The PDK used here is ASAP7 with modified .lib files: the timing, capacitance and power values were changed, while the .lef, .gds and wire RC files are unchanged. All results below are for the modified .lib, and differ from what the original PDK gives.

**src/rtl/spi_slave_rd.sv**
```systemverilog
// SPI mode-0 slave front-end: streams DMA buffer bytes to the host, reports
// block-ready status and accepts a 17-bit transfer depth.
module spi_slave_rd #(
    parameter logic [16:0] DEPTH_RST = 17'h00800
) (
    input  logic        clk,
    input  logic        reset_n,
    input  logic        spi_cs_n,
    input  logic        spi_sclk,
    input  logic        spi_mosi,
    output logic        spi_miso,
    output logic        spi_miso_oe,
    output logic        spi_rd_ena,
    input  logic        dma_en_out,
    input  logic [7:0]  dma_dout,
    input  logic        dma_int,
    output logic [16:0] dma_depth,
    output logic        spi_int
);

    typedef enum logic [2:0] {IDLE, CMD, RD, STAT, WDEP, IGN} state_t;

    state_t      state;
    logic [2:0]  cs_sr;
    logic [2:0]  sclk_sr;
    logic [2:0]  mosi_sr;
    logic [2:0]  bit_cnt;
    logic [7:0]  rx_sr;
    logic        rx_done;
    logic [7:0]  tx_sr;
    logic [7:0]  hold;
    logic        load_pend;
    logic        ready;
    logic        ovf;
    logic [1:0]  wcnt;
    logic        b0_lsb;
    logic [7:0]  b1;

    logic cs_act, cs_rise, cs_fall, sclk_rise, sclk_fall;
    logic dec_rd, dec_stat;
    logic [7:0] rx_next;

    // [1] is the synchronised sample, [2] its one-cycle history
    assign cs_act    = ~cs_sr[1];
    assign cs_rise   = ~cs_sr[1] &  cs_sr[2];
    assign cs_fall   =  cs_sr[1] & ~cs_sr[2];
    assign sclk_rise =  sclk_sr[1] & ~sclk_sr[2];
    assign sclk_fall = ~sclk_sr[1] &  sclk_sr[2];
    assign rx_next   = {rx_sr[6:0], mosi_sr[2]};

    assign dec_rd   = rx_done && (state == CMD) && (rx_sr == 8'h0B);
    assign dec_stat = rx_done && (state == CMD) && (rx_sr == 8'h05);

    assign spi_miso_oe = cs_act;
    assign spi_miso    = cs_act & tx_sr[7];
    assign spi_int     = ready;

    always_ff @(posedge clk or negedge reset_n) begin
        if (!reset_n) begin
            state      <= IDLE;
            cs_sr      <= '1;
            sclk_sr    <= '0;
            mosi_sr    <= '0;
            bit_cnt    <= '0;
            rx_sr      <= '0;
            rx_done    <= 1'b0;
            tx_sr      <= '0;
            hold       <= '0;
            load_pend  <= 1'b0;
            ready      <= 1'b0;
            ovf        <= 1'b0;
            wcnt       <= '0;
            b0_lsb     <= 1'b0;
            b1         <= '0;
            spi_rd_ena <= 1'b0;
            dma_depth  <= DEPTH_RST;
        end else begin
            cs_sr      <= {cs_sr[1:0], spi_cs_n};
            sclk_sr    <= {sclk_sr[1:0], spi_sclk};
            mosi_sr    <= {mosi_sr[1:0], spi_mosi};
            rx_done    <= 1'b0;
            spi_rd_ena <= 1'b0;

            if (dma_int)
                ready <= 1'b1;
            else if (dec_rd)
                ready <= 1'b0;
            if (dma_int && ready)
                ovf <= 1'b1;
            else if (dec_stat)
                ovf <= 1'b0;

            if (!cs_act) begin
                bit_cnt   <= '0;
                load_pend <= 1'b0;
                tx_sr     <= '0;
            end else if (sclk_rise) begin
                rx_sr   <= rx_next;
                bit_cnt <= bit_cnt + 3'd1;
                if (bit_cnt == 3'd7) begin
                    rx_done   <= 1'b1;
                    load_pend <= 1'b1;
                end
            end else if (sclk_fall) begin
                if (load_pend) begin
                    // Each byte moved into the shifter prefetches its successor
                    tx_sr     <= hold;
                    load_pend <= 1'b0;
                    if (state == RD)
                        spi_rd_ena <= 1'b1;
                    if (state == STAT)
                        hold <= {ready, ovf, 6'b0};
                end else begin
                    tx_sr <= {tx_sr[6:0], 1'b0};
                end
            end

            if (cs_fall) begin
                state <= IDLE;
            end else begin
                case (state)
                    IDLE: if (cs_rise) state <= CMD;
                    CMD: begin
                        if (rx_done) begin
                            hold <= '0;
                            case (rx_sr)
                                8'h0B: begin
                                    state      <= RD;
                                    spi_rd_ena <= 1'b1;
                                end
                                8'h05: begin
                                    state <= STAT;
                                    hold  <= {ready, ovf, 6'b0};
                                end
                                8'h02: begin
                                    state <= WDEP;
                                    wcnt  <= '0;
                                end
                                default: state <= IGN;
                            endcase
                        end
                    end
                    RD: if (dma_en_out) hold <= dma_dout;
                    WDEP: begin
                        if (rx_done) begin
                            case (wcnt)
                                2'd0:    b0_lsb    <= rx_sr[0];
                                2'd1:    b1        <= rx_sr;
                                2'd2:    dma_depth <= {b0_lsb, b1, rx_sr};
                                default: ;
                            endcase
                            if (wcnt != 2'd3)
                                wcnt <= wcnt + 2'd1;
                        end
                    end
                    default: ;
                endcase
            end
        end
    end

endmodule

```
**config.mk**
```make
export PLATFORM = asap7
export DESIGN_NAME = spi_slave_rd
export DESIGN_NICKNAME = d
export VERILOG_FILES = /design/src/rtl/spi_slave_rd.sv
export SDC_FILE = /design/constraint.sdc
export NUM_CORES = 1
export LEC_CHECK = 0
export BUFFER_PORTS_ARGS = -buffer_cell BUFx2_ASAP7_75t_R
export CAP_MARGIN = 20
export CORE_ASPECT_RATIO = 1.1
export CORE_UTILIZATION = 40
export CORNER = TC
export CTS_CLUSTER_DIAMETER = 50
export CTS_CLUSTER_SIZE = 24
export DETAILED_ROUTE_END_ITERATION = 12
export PLACE_DENSITY = 0.71
export SLEW_MARGIN = 20
export SYNTH_ARGS = -nofsm -noshare
export SYNTH_HDL_FRONTEND = slang
export SYNTH_SLANG_ARGS = --single-unit
export TC_NLDM_LIB_FILES = /design/modified/asap7sc7p5t_AO_RVT_TT_nldm_211120.lib /design/modified/asap7sc7p5t_INVBUF_RVT_TT_nldm_220122.lib /design/modified/asap7sc7p5t_OA_RVT_TT_nldm_211120.lib /design/modified/asap7sc7p5t_SIMPLE_RVT_TT_nldm_211120.lib /design/modified/asap7sc7p5t_SEQ_RVT_TT_nldm_220123.lib
```
**constraint.sdc**
```tcl
# times in ps, capacitances in fF
create_clock -name clk -period 610 [get_ports clk]
set_input_delay 61 -clock clk [delete_from_list [all_inputs] [get_ports clk]]
set_output_delay 61 -clock clk [all_outputs]
set_load 1 [all_outputs]
```
**asap7_excerpts/config.mk**
```make
# Excerpt of asap7/config.mk
# A value set with ?= is a default, which the design's own settings replace.
export DONT_USE_CELLS          = *x1p*_ASAP7* *xp*_ASAP7*
export DONT_USE_CELLS          += SDF* ICG*
export IO_PLACER_H             ?= M4
export IO_PLACER_V             ?= M5
export PLACE_DENSITY ?= 0.60
export MIN_ROUTING_LAYER       ?= M2
export MIN_CLK_ROUTING_LAYER   ?= M4
export MAX_ROUTING_LAYER       ?= M7
```
**asap7_excerpts/tech.lef**
```lef
# Excerpt of asap7/lef/asap7_tech_1x_201209.lef
LAYER M1
  TYPE ROUTING ;
  DIRECTION VERTICAL ;
  PITCH 0.036 ;
  WIDTH 0.018 ;
END M1
LAYER M2
  TYPE ROUTING ;
  DIRECTION HORIZONTAL ;
  WIDTH 0.018 ;
  PITCH 0.045 0.036 ;
END M2
LAYER M3
  TYPE ROUTING ;
  DIRECTION VERTICAL ;
  PITCH 0.036 ;
  WIDTH 0.018 ;
END M3
LAYER M4
  TYPE ROUTING ;
  DIRECTION HORIZONTAL ;
  PITCH 0.048 ;
  WIDTH 0.024 ;
END M4
LAYER M5
  TYPE ROUTING ;
  DIRECTION VERTICAL ;
  PITCH 0.048 ;
  WIDTH 0.024 ;
END M5
LAYER M6
  TYPE ROUTING ;
  DIRECTION HORIZONTAL ;
  PITCH 0.064 ;
  WIDTH 0.032 ;
END M6
LAYER M7
  TYPE ROUTING ;
  DIRECTION VERTICAL ;
  PITCH 0.064 ;
  WIDTH 0.032 ;
  TYPE ROUTING ;
  DIRECTION VERTICAL ;
END M7
# Excerpt of asap7/lef/asap7sc7p5t_28_R_1x_220121a.lef
SITE asap7sc7p5t
  CLASS CORE ;
  SIZE 0.054 BY 0.270 ;
END asap7sc7p5t
```
**asap7_excerpts/setRC.tcl**
```tcl
# Excerpt of asap7/setRC.tcl
# Resistance in kohm and capacitance in fF, per um of wire. Final timing uses extracted values instead.
set_layer_rc -layer M2 -resistance 4.62311E-02 -capacitance 1.84542E-01
set_layer_rc -layer M3 -resistance 3.63251E-02 -capacitance 1.53955E-01
set_layer_rc -layer M4 -resistance 2.03083E-02 -capacitance 1.89434E-01
set_layer_rc -layer M5 -resistance 1.93005E-02 -capacitance 1.71593E-01
set_layer_rc -layer M6 -resistance 1.18619E-02 -capacitance 1.76146E-01
set_layer_rc -layer M7 -resistance 1.25311E-02 -capacitance 1.47030E-01
set_wire_rc -signal -resistance 3.23151E-02 -capacitance 1.73323E-01
set_wire_rc -clock -resistance 5.13971E-02 -capacitance 1.44549E-01
```
**asap7_excerpts/modified/cells.lib**
```liberty
/* modified .lib: these are not the original PDK's values */
/* An excerpt, not the whole library; the values are the modified ones that the flow read. It holds,
   for a selection of cell families, the type with the most instances after synthesis. Some cells of
   the worst setup path after layout are included. Some of that path's arcs have their delay table,
   with only the index points near the path's slews and loads. Where several tables fit an arc's
   edges, the slowest sets its delay; tables that set no delay on this path are left out. The other
   tables are samples, cut to their first index points. Units and nominal conditions, the same in
   each file, are given once. Everything else is left out. */
/* /design/modified/asap7sc7p5t_AO_RVT_TT_nldm_211120.lib (modified) */
library (asap7sc7p5t_AO_RVT_TT_nldm_211120) {
  delay_model : table_lookup;
  capacitive_load_unit (1,ff);
  leakage_power_unit : "1pW";
  time_unit : "1ps";
  voltage_unit : "1V";
  nom_voltage : 0.7;
  lu_table_template (delay_template_7x7_x1) {
    variable_1 : input_net_transition;
    variable_2 : total_output_net_capacitance;
  }
  cell (AO32x1_ASAP7_75t_R) {
    area : 0.11664;
    leakage_power () {
      value : 105.864;
    }
    pin (Y) {
      direction : output;
      function : "(A1 * A2 * A3) + (B1 * B2)";
      timing () {
        related_pin : "A3";
        timing_sense : positive_unate;
        timing_type : combinational;
        when : "(A1 * A2 * B1 * !B2)";
        cell_rise (delay_template_7x7_x1) {
          index_1 ("20, 40");
          index_2 ("0.72, 1.44");
          values ( \
            "23.4765, 26.894", \
            "26.2069, 29.6607" \
          );
        }
      }
    }
    pin (A1) {
      direction : input;
      capacitance : 0.467231;
    }
    pin (A2) {
      direction : input;
      capacitance : 0.387691;
    }
    pin (A3) {
      direction : input;
      capacitance : 0.432754;
    }
    pin (B1) {
      direction : input;
      capacitance : 0.412037;
    }
    pin (B2) {
      direction : input;
      capacitance : 0.373054;
    }
  }
}
/* /design/modified/asap7sc7p5t_INVBUF_RVT_TT_nldm_220122.lib (modified) */
library (asap7sc7p5t_INVBUF_RVT_TT_nldm_211120) {
  lu_table_template (delay_template_7x7_x1) {
    variable_1 : input_net_transition;
    variable_2 : total_output_net_capacitance;
  }
  cell (BUFx2_ASAP7_75t_R) {
    area : 0.0729;
    leakage_power () {
      value : 87.3126;
    }
    pin (Y) {
      direction : output;
      function : "A";
      timing () {
        related_pin : "A";
        timing_sense : positive_unate;
        timing_type : combinational;
        cell_rise (delay_template_7x7_x1) {
          index_1 ("5, 10");
          index_2 ("1.44, 2.88, 5.76");
          values ( \
            "22.2808, 26.6431, 34.504", \
            "24.6197, 28.8903, 36.8952" \
          );
        }
      }
    }
    pin (A) {
      direction : input;
      capacitance : 0.427423;
    }
  }
  cell (INVx1_ASAP7_75t_R) {
    area : 0.04374;
    leakage_power () {
      value : 31.2069;
    }
    pin (Y) {
      direction : output;
      function : "!A";
    }
    pin (A) {
      direction : input;
      capacitance : 0.495942;
    }
  }
  cell (INVx6_ASAP7_75t_R) {
    area : 0.11664;
    pin (Y) {
      direction : output;
      function : "!A";
      timing () {
        related_pin : "A";
        timing_sense : negative_unate;
        timing_type : combinational;
        cell_fall (delay_template_7x7_x1) {
          index_1 ("80, 160");
          index_2 ("5.76, 11.52");
          values ( \
            "30.435, 42.8016", \
            "39.6142, 56.5632" \
          );
        }
      }
    }
    pin (A) {
      direction : input;
      capacitance : 2.78595;
    }
  }
}
/* /design/modified/asap7sc7p5t_OA_RVT_TT_nldm_211120.lib (modified) */
library (asap7sc7p5t_OA_RVT_TT_nldm_211120) {
  lu_table_template (delay_template_7x7_x1) {
    variable_1 : input_net_transition;
    variable_2 : total_output_net_capacitance;
  }
  power_lut_template (power_template_7x7_x1) {
    variable_1 : input_transition_time;
    variable_2 : total_output_net_capacitance;
  }
  cell (OA21x2_ASAP7_75t_R) {
    area : 0.10206;
    leakage_power () {
      value : 225.834;
    }
    pin (Y) {
      direction : output;
      function : "(A1 * B) + (A2 * B)";
      timing () {
        related_pin : "A1";
        timing_sense : positive_unate;
        timing_type : combinational;
        cell_rise (delay_template_7x7_x1) {
          index_1 ("5, 10, 20");
          index_2 ("1.44, 2.88");
          values ( \
            "22.5073, 26.4426", \
            "24.1302, 28.0628", \
            "27.6625, 31.5354" \
          );
        }
      }
      internal_power () {
        related_pin : "B";
        when : "(!A1 * A2)";
        rise_power (power_template_7x7_x1) {
          index_1 ("5, 10");
          index_2 ("1.44, 2.88");
          values ( \
            "0.183646, 0.192521", \
            "0.179731, 0.188338" \
          );
        }
      }
    }
    pin (A1) {
      direction : input;
      capacitance : 0.382732;
    }
    pin (A2) {
      direction : input;
      capacitance : 0.403575;
    }
    pin (B) {
      direction : input;
      capacitance : 0.395131;
    }
  }
}
/* /design/modified/asap7sc7p5t_SIMPLE_RVT_TT_nldm_211120.lib (modified) */
library (asap7sc7p5t_SIMPLE_RVT_TT_nldm_211120) {
  lu_table_template (delay_template_7x7_x1) {
    variable_1 : input_net_transition;
    variable_2 : total_output_net_capacitance;
  }
  power_lut_template (power_template_7x7_x1) {
    variable_1 : input_transition_time;
    variable_2 : total_output_net_capacitance;
  }
  cell (AND2x2_ASAP7_75t_R) {
    area : 0.08748;
    leakage_power () {
      value : 172.254;
    }
    pin (Y) {
      direction : output;
      function : "(A * B)";
      timing () {
        related_pin : "A";
        timing_sense : positive_unate;
        timing_type : combinational;
        cell_rise (delay_template_7x7_x1) {
          index_1 ("5, 10");
          index_2 ("1.44, 2.88, 5.76");
          values ( \
            "18.6405, 22.0778, 28.0498", \
            "19.8025, 23.2294, 29.2244" \
          );
        }
      }
    }
    pin (A) {
      direction : input;
      capacitance : 0.381828;
    }
    pin (B) {
      direction : input;
      capacitance : 0.415794;
    }
  }
  cell (NAND2x1_ASAP7_75t_R) {
    area : 0.08748;
    leakage_power () {
      value : 54.7413;
    }
    pin (Y) {
      direction : output;
      function : "(!A) + (!B)";
      timing () {
        related_pin : "B";
        timing_sense : negative_unate;
        timing_type : combinational;
        cell_rise (delay_template_7x7_x1) {
          index_1 ("20, 40, 80");
          index_2 ("0.72, 1.44, 2.88");
          values ( \
            "22.0919, 27.8546, 37.6015", \
            "29.508, 37.3704, 49.6111", \
            "40.0935, 50.9562, 67.5388" \
          );
        }
      }
      internal_power () {
        related_pin : "B";
        rise_power (power_template_7x7_x1) {
          index_1 ("5, 10, 20");
          index_2 ("0.72, 1.44, 2.88");
          values ( \
            "0.24043, 0.249994, 0.25774", \
            "0.230971, 0.238464, 0.247132", \
            "0.221614, 0.227316, 0.235952" \
          );
        }
      }
    }
    pin (A) {
      direction : input;
      capacitance : 0.683226;
    }
    pin (B) {
      direction : input;
      capacitance : 0.683328;
    }
  }
  cell (NOR3x1_ASAP7_75t_R) {
    area : 0.16038;
    leakage_power () {
      value : 69.3276;
    }
    pin (Y) {
      direction : output;
      function : "(!A * !B * !C)";
      timing () {
        related_pin : "A";
        timing_sense : negative_unate;
        timing_type : combinational;
        cell_rise (delay_template_7x7_x1) {
          index_1 ("5, 10");
          index_2 ("0.72, 1.44");
          values ( \
            "14.3865, 19.0772", \
            "16.5009, 21.3217" \
          );
        }
      }
    }
    pin (A) {
      direction : input;
      capacitance : 0.90793;
    }
    pin (B) {
      direction : input;
      capacitance : 0.881965;
    }
    pin (C) {
      direction : input;
      capacitance : 0.852288;
    }
  }
  cell (OR3x1_ASAP7_75t_R) {
    area : 0.08748;
    leakage_power () {
      value : 117.556;
    }
    pin (Y) {
      direction : output;
      function : "(A) + (B) + (C)";
    }
    pin (A) {
      direction : input;
      capacitance : 0.526443;
    }
    pin (B) {
      direction : input;
      capacitance : 0.492225;
    }
    pin (C) {
      direction : input;
      capacitance : 0.49248;
    }
  }
  cell (OR4x1_ASAP7_75t_R) {
    area : 0.10206;
    pin (Y) {
      direction : output;
      function : "(A) + (B) + (C) + (D)";
      timing () {
        related_pin : "D";
        timing_sense : positive_unate;
        timing_type : combinational;
        cell_fall (delay_template_7x7_x1) {
          index_1 ("20, 40");
          index_2 ("2.88, 5.76");
          values ( \
            "50.7276, 61.8833", \
            "54.1281, 65.2804" \
          );
        }
      }
    }
    pin (A) {
      direction : input;
      capacitance : 0.530596;
    }
    pin (B) {
      direction : input;
      capacitance : 0.491151;
    }
    pin (C) {
      direction : input;
      capacitance : 0.487522;
    }
    pin (D) {
      direction : input;
      capacitance : 0.504836;
    }
  }
  cell (TIEHIx1_ASAP7_75t_R) {
    area : 0.04374;
    leakage_power () {
      value : 0.5261;
    }
    pin (H) {
      direction : output;
      function : "1";
    }
  }
  cell (XOR2x2_ASAP7_75t_R) {
    area : 0.16038;
    leakage_power () {
      value : 145.97;
    }
    pin (Y) {
      direction : output;
      function : "(A * !B) + (!A * B)";
      timing () {
        related_pin : "A";
        timing_sense : positive_unate;
        timing_type : combinational;
        when : "!B";
        cell_rise (delay_template_7x7_x1) {
          index_1 ("5, 10");
          index_2 ("1.44, 2.88");
          values ( \
            "31.3564, 36.6743", \
            "32.9984, 38.3127" \
          );
        }
      }
    }
    pin (A) {
      direction : input;
      capacitance : 0.884004;
    }
    pin (B) {
      direction : input;
      capacitance : 0.93315;
    }
  }
}
/* /design/modified/asap7sc7p5t_SEQ_RVT_TT_nldm_220123.lib (modified) */
library (asap7sc7p5t_SEQ_RVT_TT_nldm_220123) {
  lu_table_template (delay_template_7x7) {
    variable_1 : input_net_transition;
    variable_2 : total_output_net_capacitance;
  }
  power_lut_template (passive_power_template_7x1) {
    variable_1 : input_transition_time;
  }
  cell (DFFASRHQNx1_ASAP7_75t_R) {
    area : 0.37908;
    leakage_power () {
      value : 300.097;
    }
    pin (QN) {
      direction : output;
      function : "IQN";
      timing () {
        related_pin : "CLK";
        timing_sense : non_unate;
        timing_type : rising_edge;
        cell_rise (delay_template_7x7) {
          index_1 ("10, 20, 40");
          index_2 ("5.76, 11.52");
          values ( \
            "113.174, 147.164", \
            "117.876, 151.894", \
            "125.685, 159.67" \
          );
        }
      }
    }
    pin (CLK) {
      direction : input;
      capacitance : 0.435125;
      internal_power () {
        when : "(!D * !RESETN * !SETN * !QN)";
        rise_power (passive_power_template_7x1) {
          index_1 ("5, 10, 20");
          values ( \
            "0.443243, 0.438419, 0.430318" \
          );
        }
      }
    }
    pin (D) {
      direction : input;
      capacitance : 0.527978;
    }
    pin (RESETN) {
      direction : input;
      capacitance : 0.695403;
    }
    pin (SETN) {
      direction : input;
      capacitance : 1.01468;
    }
    ff (IQN,IQNN) {
      clear : "!SETN";
      clocked_on : "CLK";
      next_state : "!D";
      preset : "!RESETN";
    }
  }
}
```
The following results are with the modified .lib, not the original.
Word level (Yosys, flattened, before mapping)
Index checks and enable logic that the tools add are counted.

Register bits: 72. Input bits: 15. Output and inout port bits: 21. Logic and storage cells: 115.

Add/subtract/negate cells: 2. Equal/unequal tests: 19. Muxes and demuxes: 46. Bitwise gates (word level): 10. Reduce and logical (&&, ||, !) cells: 21.

Operators by type and width (number): 8-bit 2-to-1 mux (13); 1-bit 2-to-1 mux (20); 8-bit case mux with 2 select lines (1); 3-bit 2-to-1 mux (5); 4-bit AND reduction (3); 2-bit != test, second input constant (5); 2-bit nonzero test (5); 3-bit case mux with 3 select lines (1); 8-bit by 2-bit equality test with 1-bit output, second input constant (1); 8-bit by 3-bit equality test with 1-bit output, second input constant (1); 8-bit by 4-bit equality test with 1-bit output, second input constant (1); 2-bit 2-to-1 mux (4); 3-bit by 2-bit equality test with 1-bit output, second input constant (2); 3-bit equality test, second input constant (2); 3-bit != test, second input constant (2); 3-bit case mux with 2 select lines (1); 2-bit AND reduction (3); 6-bit AND reduction (1); 3-bit nonzero test (2); 1-bit AND (5); 1-bit inverter (5); 1-bit logical AND (4); 2-bit case mux with 2 select lines (1); 3-bit by 1-bit adder with 3-bit output, second input constant (1); 9 further kinds (9).

Depth between registers and ports, before layout
Depth after elaboration: 10. Mapped depth: 9. Depth with buffers taken out: 5.

Worst setup path before layout
No wires, ideal clock.

Path kind: register to register. Start: register cs_sr[1]. End: register hold[6]. Library setup time: 26.2 ps. Data arrival time: 294.1 ps. Data required time: 583.8 ps. Setup slack: 289.7 ps. Stages on the path, launching flop included: 8. Buffers on the path: 2. Period minus slack after synthesis: 320.3 ps. Path through: DFFASRHQNx1 BUFx6f INVx6 OR4x1 OR4x1 NAND2x1 AO32x1 BUFx3.

Word-level cells in the longest chain between the ends: 4. Elaborated cells on any way between the ends: 6. Those cells by class: 5 x mux; 1 x bitwise.

RTL lines: start, declared (RTL line 24) `logic [2:0] cs_sr;`; start signal, assigned (RTL line 78) `cs_sr <= {cs_sr[1:0], spi_cs_n};`; 8-bit 2-to-1 mux (RTL line 93) `if (!cs_act) begin`; 8-bit 2-to-1 mux (on tied branches) (RTL line 143, 124); 8-bit case mux with 2 select lines (RTL line 121) `case (state)`; 8-bit 2-to-1 mux (*) (RTL line 118) `if (cs_fall) begin`; end signal, assigned (RTL line 112) `hold <= {ready, ovf, 6'b0};`; end signal, assigned (RTL line 133) `hold <= {ready, ovf, 6'b0};`; end signal, assigned (RTL line 143) `RD: if (dma_en_out) hold <= dma_dout;`; end, declared (RTL line 31) `logic [7:0] hold;`.

Every way passes the cells marked *; elsewhere a longest branch is shown, timed or not. A chain may end at the register's enable or synchronous reset.

Worst setup path in the final report
Same ends and word-level chain as after synthesis.

Cells and area after synthesis, for the excerpt's cell types
Cells by type: DFFASRHQNx1 (number 72, area of all instances 27.294 um2); INVx1 (number 50, area of all instances 2.187 um2); NAND2x1 (number 42, area of all instances 3.674 um2); BUFx2 (number 29, area of all instances 2.114 um2); OA21x2 (number 28, area of all instances 2.858 um2); AND2x2 (number 19, area of all instances 1.662 um2); AO32x1 (number 15, area of all instances 1.750 um2); OR3x1 (number 6, area of all instances 0.525 um2); OR4x1 (number 4, area of all instances 0.408 um2); NOR3x1 (number 1, area of all instances 0.160 um2); XOR2x2 (number 1, area of all instances 0.160 um2); INVx6 (number 1, area of all instances 0.117 um2); TIEHIx1 (number 1, area of all instances 0.044 um2); types not in the excerpt (22) (number 85, area of all instances 10.148 um2); total (number 354, area of all instances 53.100 um2).

Worst setup path after layout, arc by arc
Extracted parasitics: loads include the wires, and delays are computed at the effective capacitance, not at the whole load.

Path kind: register to register. Clock arrival at the launching flip-flop: 80.3 ps.

Arc by arc: DFFASRHQNx1 (timing arc CLK to QN, edges rise to rise, wire delay to the input 0.0 ps, input slew 28.5 ps, load capacitance 8.25 fF, cell delay 135.0 ps); INVx6 (timing arc A to Y, edges rise to fall, wire delay to the input 2.1 ps, input slew 122.7 ps, load capacitance 3.59 fF, cell delay 29.7 ps); OR4x1 (timing arc B to Y, edges fall to fall, wire delay to the input 0.1 ps, input slew 37.6 ps, load capacitance 2.08 fF, cell delay 49.0 ps); OR4x1 (timing arc D to Y, edges fall to fall, wire delay to the input 0.2 ps, input slew 25.9 ps, load capacitance 4.04 fF, cell delay 55.9 ps); NAND2x1 (timing arc B to Y, edges fall to rise, wire delay to the input 0.4 ps, input slew 39.9 ps, load capacitance 0.47 fF, cell delay 26.7 ps); AO32x1 (timing arc A3 to Y, edges rise to rise, wire delay to the input 0.0 ps, input slew 33.0 ps, load capacitance 0.79 fF, cell delay 25.5 ps).

Data arrival time: 405.0 ps. Data required time: 668.3 ps. Setup slack: 263.3 ps.

The following results are with the modified .lib, not the original.
==> summary.md <==
| Metric | Value |
|---|---|
| Run status | finished clean |
| Synth async-reset ratio | 1.00 |
| Crit path launch type | register |
| Sequential cell area | 27.3 um2 |
| Post-synthesis simple-gate area fraction | 0.169 |
| Total Wirelength | 818 um |
| Number of global-route vias before repair | 2929 |
| Post-CTS setup buffer count | 0 |
| Final setup viols | 0 |
| Commonest cells after routing, fill and taps aside | DFFASRHQNx1 (72), TIEHIx1 (72), INVx1 (50), BUFx2 (47), NAND2x1 (42) |
| Yosys cell types | 35 |
| Final Max Tran Viols | 0 |
| Clock Latency Late Sink | a little over 80 ps |
| Die Area | about 180 um2 |
| Avg Inst Size Synth | about 0.15 um2 |
| I/O pins | 36 |
| Post-layout net count | roughly 450 |
| Global-route wire length before repair | roughly 1400 um |
| DR pass1 iterations | 4 |
| TNS Setup | 0 ps |
| Crit path required time | around 670 ps |
| Cts hold-fix bufs | 12 |
| Final Critical Period | approximately 350 ps |
| Final-report hold violation count | 0 |
| Layout Cells excl Fill | approximately 530 |
| Ant diodes | 0 |
| Clock-pin slew on the worst setup and hold paths | between 20 and 30 ps |
| Post-Syn Instances | 354 |
| Row count | 44 |
| Total CTS buffers | 9 |
| Post-Place Cells | 498 |
| Via count | around 3100 |
| Die X | around 13 um |
| Max-cap violations | 0 |
| Initial core utilization | 0.410 |
| Maximum clock rate | 2880 MHz |
| Yosys warnings | 1 |
| Setup crit end kind | register |
| Vias per inst | a little under 6 |
| Mapped cell area | 53.1 um2 |
| Initial DRC Count | approximately 70 |
| Seq/Total Area, Yosys | 0.514 |
| Clk sinks | between 70 and 80 |
| Core Box Area | about 130 um2 |
| Multi-input logic area | ~18 um2 |
| Placer congestion estimate | approximately 0.56 |
| # DRC | 0 |
| Most Frequent Cell on Critical Path | OR4x1 |
| Placed cell area | about 56 um2 |
| CTS tree | done |
| Die height | 14.1 um |
| Skew final | 4.52 ps |
| XOR/XNOR share of the synthesized area | 0.00302 |
| H-tree depth | 3 |
| Resize count post-CTS | 0 |
| Main combinational cell family by area after synthesis | simple AND/OR/NAND/NOR gates |
| Critical path cell sequence | INVx6 > OR4x1 > OR4x1 > NAND2x1 > AO32x1 |
| Slew Limit Headroom | 0.364 |
| Drt wl/cell | 1.55 um |
| Endpoint arrival time on the critical path | just over 400 ps |
| Final Cell Area | between 50 and 60 um2 |
| Worst Hold Class | in2reg |
| Period utilization | 0.568 |
| Post-synthesis adder-cell area fraction | 0 |
| Synthesis-stage register bit count | just over 70 |
| Synthesis-to-layout area growth | 10.2% |
| HPWL after DPL | 602 um |
| Unrepaired setup endpoints after global routing | false |
| Clock Path Buffers | 2 |
| Slowest stage delay, CP | between 100 and 150 ps |
| Port Buf Inserts | 35 |
| Largest net degree at the start of global routing | 55 |
| Leak | about 38 nW |
| Fill count | roughly 650 |
| Compound-Gate Fraction of Synth Area | 0.160 |
| Gr ovfl total | 0 |
| Power Dens Cells | about 5300 mW/mm2 |
| Main synth FF type | DFFASRHQNx1 |
| Worst vdd ir | just over 2 mV |
| CP max stage cell | DFFASRHQNx1 |
| Clock Tree Root | BUFx4 |
| Critical path type | reg2reg |
| Gr usage total | 0.0575 |
| Share of cells above drive strength 1 | 0.282 |
| Critical-path maximum fanout | 11 |
| ANT nets after route | 0 |
| Slew at the pin closest to its max-slew limit | between 200 and 250 ps |
-- cell type report --
| cell class | instances | area share |
|---|---|---|
| sequential | 72 | 0.466 |
| multi-input combinational | 174 | 0.301 |
| timing repair buffer | 49 | 0.0615 |
| tie | 72 | 0.0538 |
| inverter | 56 | 0.0456 |
| tap | 88 | 0.0438 |
| clock buffer | 12 | 0.0217 |
| clock inverter | 4 | 0.00648 |
-- cells in the mapped netlist, types with 4 or more instances --
library cell / count / area share
AO32x1: 15 / 0.033
AO21x1: 5 / 0.0082
OA21x2: 28 / 0.054
BUFx6f: 16 / 0.044
AND3x1: 12 / 0.020
AND4x1: 4 / 0.0077
DFFASRHQNx1: 72 / 0.51
AND5x1: 4 / 0.0088
AND2x2: 19 / 0.031
INVx1: 50 / 0.041
BUFx2: 29 / 0.040
OAI21x1: 5 / 0.011
AOI21x1: 15 / 0.033
NAND2x1: 42 / 0.069
OR3x1: 6 / 0.0099
OR4x1: 4 / 0.0077
-- power by group --
group          internal [W]  switching, W
clock network     0.0000577     0.0000474
logic             0.0000172     0.0000175
registers          0.000162     0.0000105
total              0.000237     0.0000755
-- state kept, by name (all words and copies together) (netlist names) --
name and cells:
b0_lsb 1, b1 8, bit_cnt 3, cs_sr 3, dma_depth 17, hold 8, load_pend 1, mosi_sr 3
ovf 1, rx_done 1, rx_sr 8, sclk_sr 3, spi_int 1, spi_rd_ena 1, state 3, tx_sr 8
wcnt 2
-- metrics by stage --
step           hold slack (ps)  power (W)  setup slack (ps)  utilization
2_1_floorplan             23.7   0.000207               290            -
3_3_place_gp              67.4   0.000209               275        0.432
3_5_place_dp              67.4   0.000210               268        0.432
4_1_cts                 0.0587   0.000314               261        0.451
5_1_grt                   4.83   0.000321               249        0.452
6_report                  8.29   0.000312               263        0.452
-- critical path: cells and delay by family, from the launching register on --
family	cells	cell delay, ps
and+or+nand+nor	3	132
buffers and inverters	1	30
DFF	1	135
AOI/OAI and AO/OA	1	26
-- cells by family (layout without fill, tap and decap cells) --
| family | after synthesis | count (layout) |
|---|---|---|
| buffers and inverters | 107 | 121 |
| AOI/OAI and AO/OA | 76 | 76 |
| DFF | 72 | 72 |
| xor gates and xnor gates | 1 | 1 |
| and+or+nand+nor | 97 | 97 |
| other | 1 | 72 |
-- worst paths after layout --
kind	startpoint	to	slack (ps)	cells after the start
max reg2reg	cs_sr[1]	hold[6]	263	5
min reg2reg	sclk_sr[0]	sclk_sr[1]	65	1
max	cs_sr[1]	hold[6]	263	5
max in group asynchronous	reset_n	b0_lsb	450	3
min	dma_dout[7]	hold[7]	8	3
min in group asynchronous	reset_n	dma_depth[9]	13	2
-- metal layers --
metal | wire, um | up-vias | global-route usage
M1 | - | 1213 | -
M2 | 307 | 1723 | 0.124
M3 | 421 | 146 | 0.115
M4 | 61 | 30 | 0.0201
M5 | 28 | 0 | 0.0226
M6 | 0 | 0 | 0
M7 | 0 | - | 0
Note: power is estimated with default switching activity, not from simulation.
